`config.mk`:
```
export PLATFORM = ihp-sg13g2
export DESIGN_NAME = jump_concat
export DESIGN_NICKNAME = d
export VERILOG_FILES = /design/src/rtl/jump_concat.sv
export SDC_FILE = /design/constraint.sdc
export NUM_CORES = 1
export LEC_CHECK = 0
export ABC_AREA = 1
export BUFFER_PORTS_ARGS = -buffer_cell sg13g2_buf_2
export CELL_PAD_IN_SITES_DETAIL_PLACEMENT = 1
export CELL_PAD_IN_SITES_GLOBAL_PLACEMENT = 1
export CORE_UTILIZATION = 30
export CTS_CLUSTER_DIAMETER = 80
export DETAILED_ROUTE_END_ITERATION = 7
export PLACE_DENSITY_LB_ADDON = 0.1
export SLEW_MARGIN = 20
export SYNTH_ARGS = -nofsm -noshare
export SYNTH_HDL_FRONTEND = slang
export SYNTH_SLANG_ARGS = --single-unit
```
`constraint.sdc`:
```
create_clock -name clk -period 0.8 [get_ports clk]
set_clock_uncertainty 0.15 [all_clocks]
set_input_delay 0.16 -clock clk [delete_from_list [all_inputs] [get_ports clk]]
set_output_delay 0.16 -clock clk [all_outputs]
set_load 0.1 [all_outputs]
```
`src/rtl/jump_concat.sv`:
```
// jump_concat: J-type jump target {pc_plus4, ins_28b} with a registered, valid-qualified copy.
module jump_concat #(
    parameter bit ALIGN_CHECK = 1'b1
) (
    input  logic        clk,
    input  logic        rst_n,
    input  logic [27:0] ins_28b,
    input  logic [3:0]  pc_plus4,
    input  logic        in_valid,
    output logic [31:0] jump_address,
    output logic        misaligned,
    output logic [31:0] jump_address_q,
    output logic        out_valid,
    output logic        misaligned_q
);
    logic [31:0] jump_address_d;
    logic        misaligned_d;
    assign jump_address = {pc_plus4, ins_28b};
    assign misaligned   = ALIGN_CHECK ? (ins_28b[1] | ins_28b[0]) : 1'b0;
    always_comb begin
        jump_address_d = in_valid ? jump_address : jump_address_q;
        misaligned_d   = in_valid ? misaligned : misaligned_q;
    end
    always_ff @(posedge clk or negedge rst_n) begin
        if (!rst_n) begin
            jump_address_q <= 32'h0000_0000;
            out_valid      <= 1'b0;
            misaligned_q   <= 1'b0;
        end else begin
            jump_address_q <= jump_address_d;
            out_valid      <= in_valid;
            misaligned_q   <= misaligned_d;
        end
    end
endmodule

```
==> summary.md, run 1 <==
| Metric | Value |
|---|---|
| Final number of setup-violating endpoints | `37` |
| CP Class | `flip-flop to output pin` |
| Via count | `between 1500 and 2000` |
| Port Buffers | `just over 100` |
| Vias in the first global route | `~1600` |
| Endpoints failing hold | `0` |
| Cells along the critical path | `buf_16` |
| DR WL/cell | `about 28 um` |
| Tap Count | `0` |
| # nets final | `between 300 and 400` |
| Crit start category | `flip-flop` |
| Max-Cap Viols | `0` |
| First-pass GRT wire length | `12.3 mm` |
| Critical Path AT | `roughly 550 ps` |
| DR vias/cell | `between 4 and 5` |
| Syn Area/Cell | `16.5 um2` |
| Area Overhead vs Synth | `116%` |
| GR Util All Layers | `0.0664` |
| RSZ-0062 raised after global routing | `true` |
| Post-route cell area | `roughly 0.0061 mm2` |
| Pre-CTS WS | `-51.0 ps` |
| H-tree Lvls | `3` |
| Ys Warns | `1` |
| CTS max path bufs | `2` |
| Final worst slack | `-64.2 ps` |
| Placer Congestion | `about 0.54` |
| Routed length on Metal3 | `3.39 mm` |
| Clock sinks | `34` |
| Setup TNS Final | `-1660 ps` |
| Tcrit/Tclk final | `1.08` |
| Slowest cell on the critical path | `dfrbpq_2` |
| Hold path depth | `4` |
| Most instantiated library cell after synthesis | `dfrbpq_1` |
| Min Hold Slack | `around 45 ps` |
| Reg2reg setup slack | `~50 ps` |
| Initial antenna violation count | `0` |
| PD cells | `888 mW/mm2` |
| Gr ovfl total | `0` |
| Worst slew pin tran | `115 ps` |
| Dpl hpwl | `approximately 5.6 mm` |
| Post-synth top cells | `dfrbpq_1, inv_1, buf_1, nand2_1, o21ai_1` |
| Fill count | `530` |
| Worst path bufs/invs | `1` |
| Slew Viols, Final | `0` |
| Yosys top cell by area | `dfrbpq_1` |
| Top-area cell type share of the netlist area | `0.585` |
| Hold Path End | `jump_address_q[1]` |
| Starting Density | `0.311` |
| DR top layer | `Metal4` |
| Final ANT Viol Nets | `0` |
| Reg-to-reg startpoint | `jump_address_q[19]` |
| Die height | `between 100 and 150 um` |
| Clock Latency Late Sink | `230 ps` |
| Reg-to-Reg End | `jump_address_q[19]` |
| Metal2 WL | `approximately 5.7 mm` |
| Final WL | `9.16 mm` |
| First drt pass iteration count | `4` |
| Floorplan core area | `a little over 0.009 mm2` |
| FP Rows | `25` |
| Tmin final | `around 860 ps` |
| Hold_sp | `ins_28b[1]` |
| Net count after synthesis | `208` |
| Overall Power | `5450 uW` |
| FF+latch count, synth | `34` |
| Required @ worst endpoint | `between 400 and 500 ps` |
| Die Area | `0.0175 mm2` |
| Metal4 WL post-DR | `roughly 110 um` |
| TritonCTS clock tree | `done` |
| LEAKAGE | `between 0.2 and 0.25 uW` |
| Ranking of synthesized cells by area | `dfrbpq_1, o21ai_1, buf_1` |
| Family with the most delay on the worst path | `flip-flops` |
| Max Clock Freq | `1160 MHz` |
| CTS Buf Count | `9` |
| Synth Instances | `roughly 170` |
| Iter 0 DRT Violations | `96` |
| Critical path fanouts, max | `2` |
| Failing checks | `negative setup slack` |
| Largest net degree at the start of global routing | `9` |
| Max VDD drop | `approximately 12000 uV` |
| Status | `complete, but fails checks` |
| CP endpoint kind | `output pin` |
| Mapped cell area | `about 0.0028 mm2` |
| Top FF cell, synth | `dfrbpq_1` |
| Max stage delay on crit path | `220 ps` |
| Hold WC Path Type | `primary input to flip-flop` |
| Share of cells above drive strength 1 | `0.485` |
| Total I/O pin count | `102` |
| Diodes inserted | `0` |
| Register area share after synthesis | `0.585` |
| CTS clock-pin slew for the worst setup and hold paths | `~40 ps` |
| DRC Markers | `0` |
| Root Buffer | `buf_4` |
| Unique cell type count in the Yosys netlist | `10` |
| Worst rel slew slack | `0.954` |
| Pins over their fanout limit | `0` |
| DP Area | `0.00426 mm2` |
| Worst reg2reg path depth | `4` |
| Die Wd | `around 130 um` |
==> placed cells by master, fill, tap and decap left out, drive strengths merged <==
cell type / instances
nor2: 2
o21ai: 32
buf: 158
dlygate4sd3: 32
nand2: 32
dfrbpq: 34
a21oi: 1
inv: 39
==> worst max-delay path by stage <==
stage	startpoint	endpoint	slack, ps	depth (start not counted)
4_1_cts	misaligned_q	misaligned_q	-60	1
3_5_place_dp	in_valid	jump_address_q[8]	-50	5
3_3_place_gp	in_valid	jump_address_q[17]	-30	5
2_1_floorplan	ins_28b[0]	jump_address[0]	9	1
6_report	jump_address_q[3]	jump_address_q[3]	-60	1
5_1_grt	jump_address_q[3]	jump_address_q[3]	-120	1
==> kinds of logic (layout without fill, tap and decap cells) <==
group | count (synthesis) | in the layout | share of synthesized area
buffers and inverters | 72 | 229 | 0.223
DFF | 34 | 34 | 0.585
and+or+nand+nor | 34 | 34 | 0.0867
AOI/OAI and AO/OA | 33 | 33 | 0.105
==> timing repair <==
| action | in CTS | in global routing |
|---|---|---|
| gates resized for setup | 85 | 8 |
| endpoints found under the hold margin | 32 | 0 |
| hold buffers | 32 | 0 |
| setup endpoints to repair | 34 | 35 |
| setup buffers | 16 | 10 |
==> state kept, by name, summed over array words and instances (netlist names) <==
signal and count:
jump_address_q 32, misaligned_q 1, out_valid 1
==> through the flow <==
stage | instances | utilization
floorplan | 173 | -
global placement | 256 | 0.465
detailed placement | 256 | 0.465
CTS | 320 | 0.645
global route | 330 | 0.670
finish | 330 | 0.670
==> layer usage <==
metal	track usage	vias to the layer above
Metal5	0	-
Metal4	0	0
Metal3	0.0939	14
Metal2	0.183	684
Metal1	-	827
==> report_power, final <==
group,internal [uW],switching (uW),total [uW]
Sequential,2480,109,2590
Combinational,893,1070,1970
Clock,448,444,893
Total,3820,1630,5450
==> final cells by class <==
type	instances	area, um2	area share
Clock buffer	10	138	0.0225
Clock inverter	6	32.7	0.00532
Inverter	33	181	0.0296
Multi-Input combinational cell	67	550	0.0895
Sequential cell	34	1730	0.281
Timing Repair Buffer	180	3510	0.572
Power figures use the tool's default switching activity.
==> run 2: changes to the inputs <==
- CORE_MARGIN: not set -> 20
==> summary.md, run 2 (same netlist as run 1, synthesis figures left out) <==
| Metric | Value |
|---|---|
| Reg-to-Reg End | `jump_address_q[28]` |
| Status | `complete, but fails checks` |
| Max stage delay on crit path | `220 ps (about the same)` |
| CP Class | `flip-flop to output pin` |
| CTS Buf Count | `9 (unchanged)` |
| DR WL/cell | `25.6 um (-7.7%)` |
| Hold WC Path Type | `primary input to flip-flop` |
| Crit path from | `jump_address_q[1]` |
| PD cells | `904 mW/mm2 (+1.8%)` |
| Max VDD drop | `10900 uV (-13%)` |
| Root Buffer | `buf_4` |
| Worst reg2reg path depth | `4 (unchanged)` |
| Placed cells | `262 (+2.3%)` |
| CTS max path bufs | `2 (unchanged)` |
| First-pass GRT wire length | `12.2 mm (-0.59%)` |
| Most frequent cells in the layout | `buf_8, buf_2, inv_1` |
| Worst rel slew slack | `0.960 (+0.00602)` |
| Instance count on the critical path | `1 (unchanged)` |
| Vias in the first global route | `1605 (-1.4%)` |
| GR Util All Layers | `0.0595 (-0.00688)` |
| Required @ worst endpoint | `490 ps (about the same)` |
| FP Rows | `25 (unchanged)` |
| Largest net degree at the start of global routing | `9 (unchanged)` |
| Post-route cell area | `0.00588 mm2 (-4.2%)` |
| Family with the most delay on the worst path | `flip-flops` |
| Dpl hpwl | `6.05 mm (+8.2%)` |
| Tap Count | `0 (unchanged)` |
| Iter 0 DRT Violations | `35 (-64%)` |
| Max-Cap Viols | `0 (unchanged)` |
| Via count | `1465 (-3.9%)` |
| H-tree Lvls | `3 (unchanged)` |
| Final WL | `8.30 mm (-9.4%)` |
| Diodes inserted | `0 (unchanged)` |
| Share of cells above drive strength 1 | `0.497 (+0.0121)` |
| TritonCTS clock tree | `done` |
| Reg2reg setup slack | `10 ps (-40 ps)` |
| Clock Latency Late Sink | `210 ps (-20 ps)` |
| Worst Setup EP | `jump_address_q[1]` |
| Tcrit/Tclk final | `1.05 (-0.0325)` |
| Fill count | `544 (+2.6%)` |
| Starting Density | `0.311 (unchanged)` |
| Regs by FF count | `jump_address_q: 32 flops, misaligned_q: 1 flops, out_valid: 1 flops` |
| Largest Register | `jump_address_q` |
| Finished Core Util | `0.642 (-0.0283)` |
| Reg-to-reg startpoint | `jump_address_q[28]` |
| Pre-CTS WS | `-49.0 ps (+2.01 ps)` |
| CP endpoint kind | `output pin` |
| Initial antenna violation count | `0 (unchanged)` |
| LEAKAGE | `0.258 uW (+4.0%)` |
| First drt pass iteration count | `3 (-1)` |
| Footprint of the multi-input gates | `550 um2 (unchanged)` |
| DP Area | `0.00427 mm2 (+0.21%)` |
| Final worst slack | `-38.2 ps (+26.0 ps)` |
| Placer Congestion | `0.559 (+3.5%)` |
| Endpoints failing hold | `0 (unchanged)` |
| Critical path fanouts, max | `2 (unchanged)` |
| Non-filler cells, final | `324 (-1.8%)` |
| Total I/O pin count | `102 (unchanged)` |
| Worst path bufs/invs | `1 (unchanged)` |
| Port Buffers | `101 (unchanged)` |
| Slew Viols, Final | `0 (unchanged)` |
| Failing checks | `negative setup slack` |
| Area Overhead vs Synth | `107%` |
| CTS clock-pin slew for the worst setup and hold paths | `40 ps (about the same)` |
| DR vias/cell | `4.52 (-2.2%)` |
| Crit start category | `flip-flop` |
| Register area | `0.00173 mm2 (-0.11%)` |
| Final ANT Viol Nets | `0 (unchanged)` |
| # nets final | `355 (-1.4%)` |
| Max Clock Freq | `1190 MHz (+3.1%)` |
| RSZ-0062 raised after global routing | `true` |
| Pins over their fanout limit | `0 (unchanged)` |
| Cells along the critical path | `buf_16` |
| Worst slew pin tran | `99.6 ps (-15.1 ps)` |
| Floorplan core area | `0.00916 mm2 (unchanged)` |
| Die height | `137 um (+3.8%)` |
| Critical Path AT | `530 ps (-20 ps)` |
| Final number of setup-violating endpoints | `34 (-8.1%)` |
| Tmin final | `838 ps (-26.0 ps)` |
| Clock sinks | `34 (unchanged)` |
| DRC Markers | `0 (unchanged)` |
| Commonest non-fill, non-tap cell in the layout | `buf_8` |
| Max reg flops | `32 (unchanged)` |
| Gr ovfl total | `0 (unchanged)` |
| Die Wd | `137 um (+3.8%)` |
| Die Area | `0.0189 mm2 (+7.7%)` |
| Slowest cell on the critical path | `dfrbpq_2` |
## run 2: cell count changes in the layout (fill, tap and decap cells not counted), sizes merged
cell	change
buf	-3
dlygate4sd3	-3
## run 2: worst min path at each step
stage | cells past startpoint | to | slack (ps) | start
floorplan | 0 | out_valid | 40 | in_valid
global placement | 2 | jump_address_q[15] | 130 | jump_address_q[15]
detailed placement | 2 | jump_address_q[19] | 130 | jump_address_q[19]
CTS | 3 | jump_address_q[10] | 10 | ins_28b[10]
global route | 3 | jump_address_q[10] | 10 | ins_28b[10]
finish | 3 | jump_address_q[10] | 20 | ins_28b[10]
## run 2: stage by stage
step                      hold slack [ps]  total power [uW]  setup TNS [ps]
after CTS                            12.2              5280           -1490
after global routing                 14.1              5480           -2350
after detailed placement              135              3980            -366
after global placement                131              3960           -57.7
final                                16.7              5310           -1040
after floorplan                      42.2              3520               0
## run 2: tightest hold or removal path, cell delays in order
cell	delay, ps
buf_2	70
nand2_1	50
o21ai_1	60
## run 2: final cells by class
type | count | share of cell area
inverter | 33 | 0.0309
timing repair buffer | 175 | 0.554
clock inverter | 6 | 0.00555
multi-input combinational | 67 | 0.0935
sequential | 34 | 0.293
clock buffer | 9 | 0.0222
## run 2: per-layer routing
layer / wire length (um) / global-route usage / part of all wire / up-vias
Metal1: - / - / - / 815
Metal2: 5240 / 0.167 / 0.63 / 650
Metal3: 3060 / 0.0822 / 0.37 / 0
Metal4: 0 / 0 / 0 / 0
Metal5: 0 / 0 / 0 / -
## run 2: repair_timing
action,4_1_cts,5_1_grt
hold buffers,29,0
setup buffers,10,8
setup endpoints to repair,34,35
gates resized for setup,79,6
endpoints found under the hold margin,29,0
## run 2: power breakdown
| part | internal (uW) | switching (uW) | total, uW |
|---|---|---|---|
| sequential | 2480 | 96.2 | 2580 |
| clock | 435 | 425 | 860 |
| combinational | 819 | 1060 | 1880 |
==> run 3: changes to the inputs <==
- PLACE_DENSITY: not set -> 0.88
- PLACE_DENSITY_LB_ADDON: 0.1 -> not set
==> summary.md, run 3 (same netlist as run 1, synthesis figures left out) <==
| Metric | Value |
|---|---|
| First-pass GRT wire length | `14.2 mm (+16%)` |
| CP Class | `flip-flop to output pin` |
| Switching Share | `0.300 (+0.00301)` |
| Area Overhead vs Synth | `115%` |
| Non-filler cells, final | `326 (+0.62%)` |
| Internal Power | `3810 uW (+2.0%)` |
| Clock Latency Late Sink | `230 ps (+20 ps)` |
| Seq pwr share | `0.477 (-0.008)` |
| Largest Register | `jump_address_q` |
| Final worst slack | `-70.5 ps (-32.3 ps)` |
| Cells along the critical path | `buf_8` |
| CTS clock-pin slew for the worst setup and hold paths | `40 ps (about the same)` |
| PD cells | `889 mW/mm2 (-1.6%)` |
| Slew Viols, Final | `0 (unchanged)` |
| Max Clock Freq | `1150 MHz (-3.7%)` |
| Most frequent cells in the layout | `buf_8, inv_1, buf_2` |
| Initial antenna violation count | `0 (unchanged)` |
| GR Util All Layers | `0.0706 (+0.0110)` |
| Worst rel slew slack | `0.950 (-0.0102)` |
| Largest net degree at the start of global routing | `9 (unchanged)` |
| Hold WC Path Type | `primary input to async pin` |
| Die Area | `0.0189 mm2 (unchanged)` |
| P_sw | `1630 uW (+3.5%)` |
| Critical Path AT | `560 ps (+30 ps)` |
| Tcrit/Tclk final | `1.09 (+0.0404)` |
| Placer Congestion | `0.554 (-0.98%)` |
| Final number of setup-violating endpoints | `34 (unchanged)` |
| Max stage delay on crit path | `210 ps (about the same)` |
| Family with the most delay on the worst path | `flip-flops` |
| DR vias/cell | `4.92 (+8.9%)` |
| FP Rows | `25 (unchanged)` |
| Final WL | `10.1 mm (+22%)` |
| Max-Cap Viols | `0 (unchanged)` |
| Starting Density | `0.311 (unchanged)` |
| Via count | `1605 (+9.6%)` |
| Final ANT Viol Nets | `0 (unchanged)` |
| Die Wd | `137 um (unchanged)` |
| Crit start category | `flip-flop` |
| CTS max path bufs | `2 (unchanged)` |
| Die height | `137 um (unchanged)` |
| Critical path fanouts, max | `2 (unchanged)` |
| Diodes inserted | `0 (unchanged)` |
| Overall Power | `5450 uW (+2.5%)` |
| Dpl hpwl | `6.56 mm (+8.3%)` |
| Clock sinks | `34 (unchanged)` |
| Regs by FF count | `jump_address_q: 32 flops, misaligned_q: 1 flops, out_valid: 1 flops` |
| # nets final | `357 (+0.56%)` |
| Clock Power Share | `0.159 (-0.003)` |
| Worst path bufs/invs | `1 (unchanged)` |
| Pre-CTS WS | `-35.3 ps (+13.6 ps)` |
| Max VDD drop | `10300 uV (-5.6%)` |
| Share of cells above drive strength 1 | `0.497 (about the same)` |
| TritonCTS clock tree | `done` |
| Fill count | `523 (-3.9%)` |
| Floorplan core area | `0.00916 mm2 (unchanged)` |
| H-tree Lvls | `3 (unchanged)` |
| Vias in the first global route | `1691 (+5.4%)` |
| RSZ-0062 raised after global routing | `true` |
| LEAKAGE | `0.250 uW (-2.9%)` |
| Gr ovfl total | `0 (unchanged)` |
| Root Buffer | `buf_4` |
| Total I/O pin count | `102 (unchanged)` |
| Pins over their fanout limit | `0 (unchanged)` |
| Port Buffers | `101 (unchanged)` |
| Required @ worst endpoint | `490 ps (about the same)` |
| Commonest non-fill, non-tap cell in the layout | `buf_8` |
| Tap Count | `0 (unchanged)` |
| Worst slew pin tran | `125 ps (+25.5 ps)` |
| Logic pwr share | `0.365 (+0.012)` |
| CP endpoint kind | `output pin` |
| Tmin final | `871 ps (+32.3 ps)` |
| First drt pass iteration count | `4 (+1)` |
| DR WL/cell | `31.1 um (+21%)` |
| CTS Buf Count | `9 (unchanged)` |
| Iter 0 DRT Violations | `81 (+130%)` |
| Max reg flops | `32 (unchanged)` |
| Status | `complete, but fails checks` |
| Slowest cell on the critical path | `dfrbpq_2` |
| Failing checks | `negative setup slack` |
| DRC Markers | `0 (unchanged)` |
| Endpoints failing hold | `0 (unchanged)` |
| Placed cells | `257 (-1.9%)` |
-- run 3: metrics by stage --
step                      instance area, um2  TNS (ps)  hold WS (ps)  utilization
final                                   6130     -1590          57.5        0.669
after global routing                    6130     -3170          35.3        0.669
after CTS                               5840     -1790          51.9        0.637
after detailed placement                4310      -371           136        0.471
after global placement                  4310     -11.4           132        0.471
after floorplan                         2910         0          42.2            -
-- run 3: power groups by stage --
stage	Sequential (uW)	Combinational, uW	Clock, uW
after floorplan	3060	468	0
after global routing	2600	2050	963
after CTS	2580	1870	875
final	2590	1990	863
after global placement	2550	1430	0
after detailed placement	2550	1450	0
-- run 3: layout make-up --
cell class | count | area, um2 | area share
multi-input cells | 67 | 553 | 0.0903
flip-flops and latches | 34 | 1730 | 0.282
clock buffers | 9 | 131 | 0.0213
inverters | 33 | 181 | 0.0296
repair buffers | 177 | 3500 | 0.572
clock inverters | 6 | 32.7 | 0.00533
-- run 3: repair_timing --
action                                  in CTS  in global routing
endpoints found under the hold margin       30                  0
hold buffers                                30                  0
resized for setup                           80                 11
setup buffers                               12                 12
cloned                                       0                  0
endpoints found under the setup margin      34                 36
-- run 3: path summary, 6_finish.rpt --
path	start	to	slack, ps	cells after the start
worst max-delay path	jump_address_q[18]	jump_address_q[18]	-70	1
worst min-delay path	rst_n	jump_address_q[1]	60	2
worst max register to register	jump_address_q[11]	jump_address_q[11]	20	4
worst min register to register	jump_address_q[15]	jump_address_q[15]	160	2
max in group asynchronous	rst_n	jump_address_q[14]	310	3
min in group clk	ins_28b[1]	jump_address_q[1]	60	4
-- run 3: metal layers --
metal / wire [um] / GRT usage / part of all wire / vias to the layer above
Metal1: - / - / - / 820
Metal2: 6490 / 0.208 / 0.64 / 773
Metal3: 3570 / 0.0896 / 0.35 / 12
Metal4: 85 / 0 / 0.0084 / 0
Metal5: 0 / 0 / 0 / -
